[src/rtl/serial_subtractor32_if.sv]
// rtl/serial_subtractor32_if.sv - operand/result handshake bundle for the serial subtractor
interface serial_subtractor32_if #(
    parameter int W = 32
);
    logic         in_valid;
    logic         in_ready;
    logic [W-1:0] minuend;
    logic [W-1:0] subtrahend;
    logic         bin;
    logic         out_valid;
    logic         out_ready;
    logic [W-1:0] diff;
    logic         bout;
    logic         ovf;
    logic         zero;

    modport master (
        output in_valid, minuend, subtrahend, bin, out_ready,
        input  in_ready, out_valid, diff, bout, ovf, zero
    );

    modport slave (
        input  in_valid, minuend, subtrahend, bin, out_ready,
        output in_ready, out_valid, diff, bout, ovf, zero
    );
endinterface

[src/rtl/serial_subtractor32.sv]
// rtl/serial_subtractor32.sv - slice-serial A - B - bin subtractor with borrow, overflow and zero flags
module serial_subtractor32 #(
    parameter int SLICE_W = 8,
    parameter int SLICES  = 4
) (
    input logic                  clk,
    input logic                  rst_n,
    serial_subtractor32_if.slave bus
);
    localparam int W  = SLICE_W * SLICES;
    localparam int KW = (SLICES > 1) ? $clog2(SLICES) : 1;
    localparam logic [KW-1:0] K_LAST = KW'(SLICES - 1);

    typedef enum logic [1:0] {
        IDLE = 2'd0,
        CALC = 2'd1,
        DONE = 2'd2
    } state_t;

    state_t          state_q, state_d;
    logic [KW-1:0]   k_q, k_d;
    logic [W-1:0]    a_q, a_d;
    logic [W-1:0]    b_q, b_d;
    logic            bin_q, bin_d;
    logic            borrow_q, borrow_d;
    logic [W-1:0]    diff_q, diff_d;
    logic            bout_q, bout_d;
    logic            ovf_q, ovf_d;
    logic            zero_q, zero_d;
    logic            in_ready_q, in_ready_d;
    logic            out_valid_q, out_valid_d;

    logic [SLICE_W-1:0] a_slice;
    logic [SLICE_W-1:0] b_slice;
    logic               borrow_in;
    logic [SLICE_W:0]   slice_res;

    // One slice of subtraction per cycle; the extra top bit of slice_res is the slice borrow.
    always_comb begin
        a_slice   = a_q[int'(k_q)*SLICE_W +: SLICE_W];
        b_slice   = b_q[int'(k_q)*SLICE_W +: SLICE_W];
        borrow_in = (k_q == '0) ? bin_q : borrow_q;
        slice_res = {1'b0, a_slice} - {1'b0, b_slice} - {{SLICE_W{1'b0}}, borrow_in};
    end

    // Next-state, datapath and registered handshake outputs.
    always_comb begin
        state_d     = state_q;
        k_d         = k_q;
        a_d         = a_q;
        b_d         = b_q;
        bin_d       = bin_q;
        borrow_d    = borrow_q;
        diff_d      = diff_q;
        bout_d      = bout_q;
        ovf_d       = ovf_q;
        zero_d      = zero_q;
        in_ready_d  = in_ready_q;
        out_valid_d = out_valid_q;

        case (state_q)
            IDLE: begin
                if (bus.in_valid && in_ready_q) begin
                    a_d        = bus.minuend;
                    b_d        = bus.subtrahend;
                    bin_d      = bus.bin;
                    k_d        = '0;
                    in_ready_d = 1'b0;
                    state_d    = CALC;
                end
            end
            CALC: begin
                diff_d[int'(k_q)*SLICE_W +: SLICE_W] = slice_res[SLICE_W-1:0];
                borrow_d = slice_res[SLICE_W];
                if (k_q == K_LAST) begin
                    // Flags are derived from the fully assembled difference of this edge.
                    bout_d      = slice_res[SLICE_W];
                    ovf_d       = (a_q[W-1] != b_q[W-1]) && (diff_d[W-1] != a_q[W-1]);
                    zero_d      = (diff_d == '0);
                    out_valid_d = 1'b1;
                    state_d     = DONE;
                end else begin
                    k_d = k_q + KW'(1);
                end
            end
            DONE: begin
                if (bus.out_ready) begin
                    out_valid_d = 1'b0;
                    in_ready_d  = 1'b1;
                    state_d     = IDLE;
                end
            end
            default: begin
                state_d     = IDLE;
                in_ready_d  = 1'b1;
                out_valid_d = 1'b0;
            end
        endcase
    end

    // State register; reset aborts any operation and leaves the block ready in IDLE.
    always_ff @(posedge clk) begin
        if (!rst_n) begin
            state_q     <= IDLE;
            k_q         <= '0;
            a_q         <= '0;
            b_q         <= '0;
            bin_q       <= 1'b0;
            borrow_q    <= 1'b0;
            diff_q      <= '0;
            bout_q      <= 1'b0;
            ovf_q       <= 1'b0;
            zero_q      <= 1'b0;
            in_ready_q  <= 1'b1;
            out_valid_q <= 1'b0;
        end else begin
            state_q     <= state_d;
            k_q         <= k_d;
            a_q         <= a_d;
            b_q         <= b_d;
            bin_q       <= bin_d;
            borrow_q    <= borrow_d;
            diff_q      <= diff_d;
            bout_q      <= bout_d;
            ovf_q       <= ovf_d;
            zero_q      <= zero_d;
            in_ready_q  <= in_ready_d;
            out_valid_q <= out_valid_d;
        end
    end

    // Handshake outputs are forced low while reset is held.
    assign bus.in_ready  = in_ready_q & rst_n;
    assign bus.out_valid = out_valid_q & rst_n;
    assign bus.diff      = diff_q;
    assign bus.bout      = bout_q;
    assign bus.ovf       = ovf_q;
    assign bus.zero      = zero_q;
endmodule

[src/flat_wrapper.sv]
// flat-port wrapper written by rule: the top's interface ports become plain ports
module serial_subtractor32_flat 
#(
    parameter int SLICE_W = 8,
    parameter int SLICES  = 4
)
  (clk, rst_n, bus_in_valid, bus_minuend, bus_subtrahend, bus_bin, bus_out_ready, bus_in_ready, bus_out_valid, bus_diff, bus_bout, bus_ovf, bus_zero);
  serial_subtractor32_if #(.W(32)) bus_i ();
  input logic clk;
  input logic rst_n;
  input wire logic [$bits(bus_i.in_valid)-1:0] bus_in_valid;
  input wire logic [$bits(bus_i.minuend)-1:0] bus_minuend;
  input wire logic [$bits(bus_i.subtrahend)-1:0] bus_subtrahend;
  input wire logic [$bits(bus_i.bin)-1:0] bus_bin;
  input wire logic [$bits(bus_i.out_ready)-1:0] bus_out_ready;
  output wire logic [$bits(bus_i.in_ready)-1:0] bus_in_ready;
  output wire logic [$bits(bus_i.out_valid)-1:0] bus_out_valid;
  output wire logic [$bits(bus_i.diff)-1:0] bus_diff;
  output wire logic [$bits(bus_i.bout)-1:0] bus_bout;
  output wire logic [$bits(bus_i.ovf)-1:0] bus_ovf;
  output wire logic [$bits(bus_i.zero)-1:0] bus_zero;
  assign bus_i.in_valid = bus_in_valid;
  assign bus_i.minuend = bus_minuend;
  assign bus_i.subtrahend = bus_subtrahend;
  assign bus_i.bin = bus_bin;
  assign bus_i.out_ready = bus_out_ready;
  assign bus_in_ready = bus_i.in_ready;
  assign bus_out_valid = bus_i.out_valid;
  assign bus_diff = bus_i.diff;
  assign bus_bout = bus_i.bout;
  assign bus_ovf = bus_i.ovf;
  assign bus_zero = bus_i.zero;
  serial_subtractor32 #(.SLICE_W(SLICE_W), .SLICES(SLICES)) u_core (.clk(clk), .rst_n(rst_n), .bus(bus_i));
endmodule
[config.mk]
export PLATFORM = asap7
export DESIGN_NAME = serial_subtractor32_flat
export DESIGN_NICKNAME = d
export VERILOG_FILES = /design/src/rtl/serial_subtractor32_if.sv /design/src/rtl/serial_subtractor32.sv /design/src/flat_wrapper.sv
export SDC_FILE = /design/constraint.sdc
export NUM_CORES = 1
export LEC_CHECK = 0
export BUFFER_PORTS_ARGS = -buffer_cell BUFx2_ASAP7_75t_R
export CORE_ASPECT_RATIO = 1.2
export CORE_MARGIN = 1
export CORE_UTILIZATION = 52
export CORNER = TC
export CTS_CLUSTER_SIZE = 40
export DETAILED_ROUTE_END_ITERATION = 8
export PLACE_DENSITY = 0.76
export SLEW_MARGIN = 25
export SYNTH_ARGS = -nofsm -noshare
export SYNTH_HDL_FRONTEND = slang
export SYNTH_SLANG_ARGS = --single-unit
[constraint.sdc]
# times in ps, capacitances in fF
create_clock -name clk -period 870 [get_ports clk]
set_clock_uncertainty 20 [all_clocks]
set_input_delay 43.5 -clock clk [delete_from_list [all_inputs] [get_ports clk]]
set_output_delay 43.5 -clock clk [all_outputs]
set_load 1 [all_outputs]
==> metrics.md, run 1 <==
| Metric | Value |
|---|---|
| CTS max path bufs | 2 |
| Total I/O pin count | 106 |
| Placed standard-cell area | 91.81 sq um |
| N_diodes | 0 |
| Yosys top cell area share | 36.90% |
| M4 WL post-DR | 160 um |
| YS warnings | 1 |
| Drt total wl | 1.856 mm |
| Post-CTS Setup Bufs | 0 |
| Status | complete, no violations |
| Vias in the first global route | 6204 |
| DRT antenna net count | 0 |
| DR vias | 6690 |
| Total Nets Final | 900 |
| Worst Max-Slew Pin Slew | 221.6 ps |
| Commonest non-fill, non-tap cell in the layout | BUFx2 |
| Mapped Avg Cell Area | 0.1309 sq um |
| Critical Path RT | 908 ps |
| Hold slack | 7.250 ps |
| Multi-input logic area | 46.38 sq um |
| Relative slew slack | 30.75% |
| Layout cell share with drive strength beyond 1 | 53.54% |
| Synthesized area | 84.56 sq um |
| Core region area | 159.9 sq um |
| Worst-Skew Late Latency | 69 ps |
| Most frequent cells in the layout | BUFx2 (217), OA211x2 (122), DFFHQNx1 (106), NAND2x1 (93), INVx1 (64) |
| Synth Instances | 646 |
| Starting Density | 52.90% |
| Wire length on M3 | 940 um |
| Synth area leader | DFFHQNx1 |
| FILL cells | 799 |
| PnR worst setup slack | 174.0 ps |
| WL M2 | 666 um |
| WP data arrival | 734 ps |
| Synth cell types | 38 |
| Final RePlAce weighted congestion | 0.5828 |
| Crit. End Element | flop |
| Drt first-iter violations | 128 |
| Final period util | 80.00% |
| Setup tns final | 0 ps |
| Post-Layout Inst Area | 102.1 sq um |
| Global route overflow | 0 |
| Seq/Total Area, Yosys | 36.90% |
| # DRC | 0 |
| Leakage | 90.73 nW |
| DIE AREA | 217.8 sq um |
| H-tree depth | 3 |
| Post-synth net total | 718 |
| Wire length per cell after detailed routing | 1.985 um |
| Placed cells | 809 |
| TritonRoute pass-1 iters | 4 |
| Clk sinks | 107 |
| All-Layer GR Usage | 10.50% |
| Max rail drop VDD | 1567 uV |
| Overall die height | 15.97 um |
| Critical Path Start Type | flop |
| Final setup fails | 0 |
| Root Driver | BUFx4 |
| Clk slew on worst S/H paths | 30 ps |
| CTS resizes | 0 |
| Max Transition Viols Final | 0 |
| Worst Hold Class | in -> reg |
| Synthesized flop and latch total | 107 |
| Final Critical Period | 696.0 ps |
| Pre-CTS setup slack | 181.9 ps |
| Area contributors post-synth | DFFHQNx1 (37%), OA211x2 (17%), NAND2x1 (9.6%) |
| Max Fanout on Critical Path | 28 |
| Cell Pwr Density | 3892 nW/um^2 |
| Final non-filler cell total | 935 |
| RSZ-0062 raised after global routing | false |
| FMAX | 1.437 GHz |
| Rows | 51 |
| R2r setup slk | 174 ps |
| CTS tree | done |
| Drt via density | 7.155 |
| Final hold violation count | 0 |
| IO buf count | 105 |
| Largest net degree at the start of global routing | 121 |
| Tot Pwr | 0.3975 mW |
| Max-Cap Viols | 0 |
| FF/Latch Area | 31.22 sq um |
| Horiz. Die Dim | 13.64 um |
| WS Path Type | reg -> reg |
| Final core utilization | 63.89% |
| First-pass GRT wire length | 2.964 mm |
| Synthesis-to-layout area growth | 20.79% |
| Post-DP HPWL | 1.313 mm |
| TritonCTS buffer count | 9 |
-- critical path, stage by stage, from the launching register on --
cell and delay, ps:
DFFHQNx2 115, INVx2 72, BUFx3 50, AO211x2 38, OA211x2 43, FAx1 80, INVx1 42, OR2x2 30
AO221x1 30, AND3x1 41, AOI21x1 25, AO31x2 29, OR5x1 47, NAND2x1 13
-- registers in the layout, indices dropped and copies added, names as in the netlist --
signal and flops:
u_core.a_q 32, u_core.bin_q 1, u_core.borrow_q 1, u_core.b_q 32
u_core.bus.diff 32, u_core.state_q 2, u_core.bus.zero 1, u_core.out_valid_q 1
u_core.in_ready_q 1, u_core.bus.bout 1, u_core.k_q 2, u_core.bus.ovf 1
-- synth_stat cells (all sizes together) --
cell,number
OA22,1
FA,3
AOI21,3
AOI211,7
AO221,4
OAI21,10
NOR3,3
AO211,14
NAND3,2
DFFHQN,107
AO22,2
OA21,12
AO32,2
OA211,122
OR3,10
OA31,1
INV,66
AOI22,1
XNOR2,2
OA221,1
XOR2,2
BUF,51
OA33,2
AO31,1
OR4,1
OR2,20
AO21,45
AOI221,3
NOR2,11
OR5,9
AND2,27
NAND2,93
AND3,6
AND4,2
-- cell type report --
cell class | count | share of cell area, %
multi-input combinational | 422 | 45.40
clock inverter | 2 | 0.1713
inverter | 66 | 2.855
clock buffer | 14 | 1.741
timing repair buffer | 222 | 16.36
sequential | 107 | 30.56
tap | 102 | 2.912
-- cell families (layout without fill, tap and decap cells) --
kind of cell	after synthesis	in the layout	synth area share (%)
AO/OA/AOI/OAI	231	231	33.53
AND/OR/NAND/NOR	184	184	19.83
buffers and inverters	117	304	8.259
flip-flops	107	107	36.90
XOR/XNOR	4	4	0.7586
adder cells (fa/ha/maj)	3	3	0.7241
-- repair_timing --
action | 4_1_cts | 5_1_grt
endpoints found under the hold margin | 56 | 0
hold buffers | 109 | 0
setup endpoints to repair | 0 | 0
-- power breakdown --
group / switching, mW / leakage, nW / internal (mW) / total, mW
Clock: 0.0471 / 2.51 / 0.0395 / 0.0866
Combinational: 0.0695 / 64.2 / 0.0706 / 0.140
Sequential: 0.00956 / 24.0 / 0.161 / 0.171
-- layer usage --
layer	global-route usage (%)	up-vias
M7	0	-
M6	0	0
M5	4.188	2
M4	2.906	69
M3	21.48	416
M2	22.58	3561
M1	-	2642
-- worst paths after layout --
check,from,end,depth (start not counted)
max,u_core.k_q[1],u_core.bus.zero,13
min,bus_subtrahend[31],u_core.b_q[31],3
max reg2reg,u_core.k_q[1],u_core.bus.zero,13
min reg2reg,u_core.bus.zero,u_core.bus.zero,3
No activity file was read; power rests on OpenSTA's default activity.
==> run 2, diff against run 1 <==
ABC_AREA = 1   (was unset)
PLACE_DENSITY = 0.78   (was 0.76)
clock period = 600 ps   (was 870 ps; I/O delays follow)
==> run 2 against run 1 <==
  * First-iteration DRC count down 4.7%
  * Die area up 3.0%
  * Area after synthesis up 3.4%
  * Cell area up 7.8%
  * Power up 63%
  * Sequential share of layout area down 2.2 points
  * Worst hold slack worse by 3.3 ps
  * Combinational power up 96%
  * Clock power up 41%
  * Synthesized cell count up 6.5%
  * Critical path depth up 10
  * Critical endpoint unchanged
==> metrics.md, run 2 <==
| Metric | Value |
|---|---|
| Cell Int Power | 0.4146 mW (+53%) |
| Final RePlAce weighted congestion | 0.5597 (-4.0%) |
| M4 WL post-DR | 144 um (-10%) |
| Rows | 52 (+2.0%) |
| Drt first-iter violations | 122 (-4.7%) |
| DRT antenna net count | 0 (unchanged) |
| Max Fanout on Critical Path | 7 (-75%) |
| Largest net degree at the start of global routing | 90 (-26%) |
| Placed standard-cell area | 96.02 sq um (+4.6%) |
| Seq/Total Area, Yosys | 35.67% (-1.2 points) |
| Layout cell share with drive strength beyond 1 | 50.31% (-3.2 points) |
| Critical Path Start Type | flop |
| Synth cell types | 37 (-2.6%) |
| Pre-CTS setup slack | 21.99 ps (-159.9 ps) |
| Final period util | 93.80% (+14 points) |
| Net Switching | 0.2352 mW (+86%) |
| Vias in the first global route | 6786 (+9.4%) |
| WS Path Type | reg -> reg |
| TritonRoute pass-1 iters | 3 (-1) |
| Area contributors post-synth | DFFHQNx1 (36%), OA21x2 (8.5%), NAND2x1 (8.4%) |
| All-Layer GR Usage | 10.74% (+0.24 points) |
| Relative slew slack | 27.42% (-3.3 points) |
| Starting Density | 52.93% (about the same) |
| Post-synth net total | 760 (+5.8%) |
| Most frequent cells after synthesis | DFFHQNx1 (107), NAND2x1 (84), INVx1 (78) |
| N_diodes | 0 (unchanged) |
| TritonCTS buffer count | 9 (unchanged) |
| Root Driver | BUFx4 |
| Wire length on M3 | 1.032 mm (+9.8%) |
| Synth Instances | 688 (+6.5%) |
| Clock power share | 18.8% (-3.0 points) |
| Final hold violation count | 0 (unchanged) |
| WL M2 | 659 um (-1.1%) |
| PnR worst setup slack | 37.23 ps (-136.8 ps) |
| DR vias | 6919 (+3.4%) |
| Clk sinks | 107 (unchanged) |
| RSZ-0062 raised after global routing | false |
| Synth area leader | DFFHQNx1 |
| Worst-Skew Late Latency | 68 ps (about the same) |
| Mapped Avg Cell Area | 0.1272 sq um (-2.9%) |
| Final setup fails | 0 (unchanged) |
| Final Critical Period | 562.8 ps (-133.2 ps) |
| Most frequent cells in the layout | BUFx2 (271), DFFHQNx1 (105), NAND2x1 (84), INVx1 (77), OA21x2 (73) |
| Horiz. Die Dim | 13.84 um (+1.5%) |
| Clk slew on worst S/H paths | 31 ps (about the same) |
| Hold slack | 3.901 ps (-3.349 ps) |
| CTS max path bufs | 2 (unchanged) |
| Cell Pwr Density | 5901 nW/um^2 (+52%) |
| Status | complete, no violations |
| Max-Cap Viols | 0 (unchanged) |
| CTS tree | done |
| Core region area | 165.3 sq um (+3.4%) |
| FMAX | 1.777 GHz (+24%) |
| Overall die height | 16.21 um (+1.5%) |
| DIE AREA | 224.3 sq um (+3.0%) |
| Count leader, synth | DFFHQNx1 |
| Commonest non-fill, non-tap cell in the layout | BUFx2 |
| Logic pwr share | 42.1% (+6.8 points) |
| Synth Flop Type | DFFHQNx1 |
| Switching Share | 36.20% (+4.5 points) |
| Global route overflow | 0 (unchanged) |
| WP data arrival | 594 ps (-140 ps) |
| Crit. End Element | flop |
| Drt via density | 6.540 (-8.6%) |
| Max rail drop VDD | 1917 uV (+22%) |
| First-pass GRT wire length | 3.138 mm (+5.9%) |
| Synthesized flop and latch total | 107 (unchanged) |
| Worst Max-Slew Pin Slew | 232.2 ps (+10.65 ps) |
| Leakage | 96.84 nW (+6.7%) |
| Synthesis-to-layout area growth | 25.90% |
| Drt total wl | 1.944 mm (+4.7%) |
| Yosys top cell area share | 35.67% (-1.2 points) |
| Setup tns final | 0 ps (unchanged) |
| Sequential Power Share | 39.2% (-3.8 points) |
| Wire length per cell after detailed routing | 1.837 um (-7.4%) |
| Post-Layout Inst Area | 110.1 sq um (+7.8%) |
| Total Nets Final | 1021 (+13%) |
| Total I/O pin count | 106 (unchanged) |
| IO buf count | 105 (unchanged) |
| Fraction of registers with async set/reset | 0% (unchanged) |
| Worst Hold Class | in -> reg |
| Tot Pwr | 0.6499 mW (+63%) |
| Critical Path RT | 631 ps (-276 ps) |
| Post-DP HPWL | 1.370 mm (+4.3%) |
| YS warnings | 1 (unchanged) |
| H-tree depth | 3 (unchanged) |
| Synthesized area | 87.48 sq um (+3.4%) |
| # DRC | 0 (unchanged) |
| Max Transition Viols Final | 0 (unchanged) |
[run 2: cell types whose count changed after synthesis, sizes merged, moves of 16 or more]
cell | previous run | this run
OA211 | 122 | 49
NOR2 | 11 | 81
OA21 | 12 | 73
AOI21 | 3 | 51
OR2 | 20 | 2
AO21 | 45 | 28
AND2 | 27 | 11
INV | 66 | 82
[run 2: cell type report]
cell class / count / area, sq um
clock buffers: 14 / 1.677
clock inverters: 2 / 0.1750
fillers: 836 / 55.14
inverters: 82 / 3.835
multi-input cells: 455 / 48.10
flip-flops and latches: 107 / 31.23
well taps: 104 / 3.033
repair buffers: 294 / 22.09
[run 2: worst max-delay path, stage by stage (launching register included)]
cell	delay [ps]
DFFHQNx2	72
BUFx6f	23
NOR2x2	10
INVx1	31
OA22x2	34
OA21x2	21
OA21x2	23
FAx1	17
INVx1	18
FAx1	55
INVx1	29
NOR2x1	17
AO21x1	29
NOR3x1	16
NAND2x1	12
AOI21x1	15
NAND2x1	13
NOR3x1	15
NAND2x1	11
NOR2x1	14
NAND3x1	12
NOR2x1	14
NAND3x1	11
AOI21x1	12
[run 2: through the flow]
step           std cells  util (%)
5_1_grt             1058     66.64
3_5_place_dp         876     58.10
3_3_place_gp         876     58.10
2_1_floorplan        688         -
4_1_cts             1041     65.79
6_report            1058     66.64
[run 2: cells by family after synthesis]
family	Yosys count	synth area share, %
xor+xnor	13	2.450
simple gates	199	21.40
buf+inv	126	9.350
flops	107	35.67
compound gates	239	30.28
fa+ha+maj	4	0.8500
[run 2: worst paths after layout]
kind | start | endpoint | slack [ps] | cells past startpoint
setup / recovery | u_core.k_q[0] | u_core.bus.zero | 37 | 23
hold / removal | bus_out_ready | u_core.out_valid_q | 4 | 6
setup reg to reg | u_core.k_q[0] | u_core.bus.zero | 37 | 23
hold reg to reg | u_core.bus.diff[17] | u_core.bus.diff[17] | 42 | 1
[run 2: timing repair]
item	CTS	global route
endpoints found under the hold margin	68	15
resized for setup	0	2
hold buffers	149	15
setup buffers	0	2
endpoints found under the setup margin	0	2
[run 2: routing by layer]
| layer | share of wire (%) | GRT usage (%) |
|---|---|---|
| M6 | 0 | 0 |
| M7 | 0 | 0 |
| M5 | 5.6 | 4.681 |
| M3 | 53 | 23.88 |
| M2 | 34 | 20.92 |
| M4 | 7.4 | 2.498 |
[run 2: power groups by stage]
| stage | sequential, mW | clock [mW] | combinational [mW] |
|---|---|---|---|
| final | 0.255 | 0.122 | 0.274 |
| after global routing | 0.256 | 0.128 | 0.286 |
| after CTS | 0.255 | 0.122 | 0.268 |
| after detailed placement | 0.264 | 0 | 0.250 |
| after global placement | 0.264 | 0 | 0.246 |
| after floorplan | 0.260 | 0 | 0.218 |
==> run 3, diff against run 2 <==
PLACE_DENSITY = 0.75   (was 0.78)
clock period = 690 ps   (was 600 ps; I/O delays follow)
==> run 3 against run 2 <==
  * Clock power shrank 7%
  * Register-to-register slack gained 9 ps
  * Maximum frequency shrank 13%
  * Power shrank 13%
  * Largest power group unchanged
  * Sequential power shrank 13%
==> metrics.md, run 3 (synthesis gave the netlist of run 2 again) <==
| Metric | Value |
|---|---|
| Leakage | 93.93 nW (-3.0%) |
| Rows | 52 (unchanged) |
| Starting Density | 52.93% (unchanged) |
| Global route overflow | 0 (unchanged) |
| Max rail drop VDD | 1564 uV (-18%) |
| CTS tree | done |
| Root Driver | BUFx4 |
| Worst-Skew Late Latency | 69 ps (about the same) |
| Synthesis-to-layout area growth | 23.58% |
| Worst Path Buf+Inv | 4 (unchanged) |
| Max Transition Viols Final | 0 (unchanged) |
| Vias in the first global route | 6530 (-3.8%) |
| FMAX | 1.553 GHz (-13%) |
| IO buf count | 105 (unchanged) |
| Final Critical Period | 643.8 ps (+80.98 ps) |
| Cell Pwr Density | 5223 nW/um^2 (-11%) |
| Setup tns final | 0 ps (unchanged) |
| Overall die height | 16.21 um (unchanged) |
| DR vias | 6740 (-2.6%) |
| Post-DP HPWL | 1.317 mm (-3.9%) |
| Total Nets Final | 992 (-2.8%) |
| DIE AREA | 224.3 sq um (unchanged) |
| RSZ-0062 raised after global routing | false |
| # DRC | 0 (unchanged) |
| Worst path slowest cell | DFFHQNx1 |
| Max incr delay on CP | 83 ps (+11 ps) |
| TritonCTS buffer count | 9 (unchanged) |
| CTS max path bufs | 2 (unchanged) |
| WP data arrival | 675 ps (+81 ps) |
| Hold slack | 5.615 ps (+1.714 ps) |
| WS Path Type | reg -> reg |
| Worst Max-Slew Pin Slew | 182.1 ps (-50.11 ps) |
| Clk slew on worst S/H paths | 32 ps (about the same) |
| Core region area | 165.3 sq um (unchanged) |
| First-pass GRT wire length | 3.017 mm (-3.9%) |
| Max-Cap Viols | 0 (unchanged) |
| Horiz. Die Dim | 13.84 um (unchanged) |
| Worst path depth | 22 (-4.3%) |
| Critical path cell sequence | NOR2x2, INVx1, BUFx3, OAI22x1, AO221x1, FAx1, INVx1, FAx1, INVx1, NOR2x1, AO21x1, NOR3x1, NAND2x1, AOI21x1, NAND2x1, NOR3x1, NAND2x1, NOR2x1, NAND3x1, NOR2x1, NAND3x1, AOI21x1 |
| Final hold violation count | 0 (unchanged) |
| Post-Layout Inst Area | 108.1 sq um (-1.8%) |
| CTS resizes | 0 (unchanged) |
| Largest net degree at the start of global routing | 90 (unchanged) |
| Final period util | 93.30% (-0.50 points) |
| Clk sinks | 107 (unchanged) |
| Status | complete, no violations |
| Final RePlAce weighted congestion | 0.5868 (+4.8%) |
| Wire length per cell after detailed routing | 1.807 um (-1.7%) |
| Max Fanout on Critical Path | 8 (+1) |
| Critical Path Start Type | flop |
| Commonest non-fill, non-tap cell in the layout | BUFx2 |
| Total I/O pin count | 106 (unchanged) |
| Crit. End Element | flop |
| Hold depth | 4 (-2) |
| Drt total wl | 1.859 mm (-4.4%) |
| TritonRoute pass-1 iters | 3 (unchanged) |
| Multi-input logic area | 48.10 sq um (unchanged) |
| N_diodes | 0 (unchanged) |
| DRT antenna net count | 0 (unchanged) |
| R2r setup slk | 46 ps (+9 ps) |
| Worst Hold Class | in -> reg |
| Relative slew slack | 43.08% (+16 points) |
| Worst r2r path cells | 22 (-4.3%) |
| All-Layer GR Usage | 10.35% (-0.38 points) |
| H-tree depth | 3 (unchanged) |
| FF/Latch Area | 31.22 sq um (about the same) |
| Layout cell share with drive strength beyond 1 | 48.65% (-1.7 points) |
| Drt first-iter violations | 96 (-21%) |
| Delay-heaviest family, CP | simple AND/OR/NAND/NOR gates |
| Drt via density | 6.550 (+0.16%) |
| Most frequent cells in the layout | BUFx2 (255), DFFHQNx1 (106), NAND2x1 (84), INVx1 (77), OA21x2 (73) |
| Final setup fails | 0 (unchanged) |
| FILL cells | 833 (-0.36%) |
| Critical Path RT | 721 ps (+90 ps) |
| Placed standard-cell area | 94.60 sq um (-1.5%) |
==> run 3: final timing paths <==
check | startpoint | endpoint
max | u_core.k_q[1] | u_core.bus.zero
min | bus_subtrahend[21] | u_core.b_q[21]
max reg2reg | u_core.k_q[1] | u_core.bus.zero
min reg2reg | u_core.bus.diff[17] | u_core.bus.diff[17]
==> run 3: tightest hold or removal path, stage by stage <==
cell and delay, ps:
BUFx2 15, BUFx2 17, BUFx2 17, OA211x2 30
==> run 3: layout make-up <==
class                   instances  area share [%]
clock buffers                  15           1.780
clock inverters                 1          0.1079
inverters                      82           3.547
multi-input cells             455           44.49
flip-flops and latches        107           28.87
well taps                     104           2.805
repair buffers                265           18.40
==> run 3: per-layer routing <==
layer | share of wire (%) | vias to the layer above | routed length (um) | track usage, %
M6 | 0 | 0 | 0 | 0
M1 | - | 2719 | - | -
M5 | 4.6 | 0 | 85 | 4.167
M3 | 52 | 321 | 973 | 22.37
M2 | 36 | 3627 | 664 | 21.13
M7 | 0 | - | 0 | 0
M4 | 7.3 | 73 | 135 | 2.533
==> run 3: timing repair <==
action / in CTS / in global routing
setup buffers: 0 / 0
hold buffers: 149 / 0
endpoints found under the hold margin: 68 / 0
==> run 3: per-stage QoR <==
stage               utilization, %  cells  setup WS (ps)  power [mW]
floorplan                        -    688          93.15      0.4159
global placement             57.23    861          73.69      0.4382
detailed placement           57.23    861          58.04      0.4408
CTS                          65.04   1026          48.38      0.5630
global route                 65.41   1029          19.75      0.5820
finish                       65.41   1029          46.25      0.5646
==> run 3: where the power goes <==
part	total [mW]	internal (mW)	leakage (nW)	switching, mW
Clock	0.114	0.0529	2.66	0.0607
Combinational	0.229	0.101	67.2	0.128
Sequential	0.222	0.208	24.1	0.0137
Total	0.565	0.362	93.9	0.203
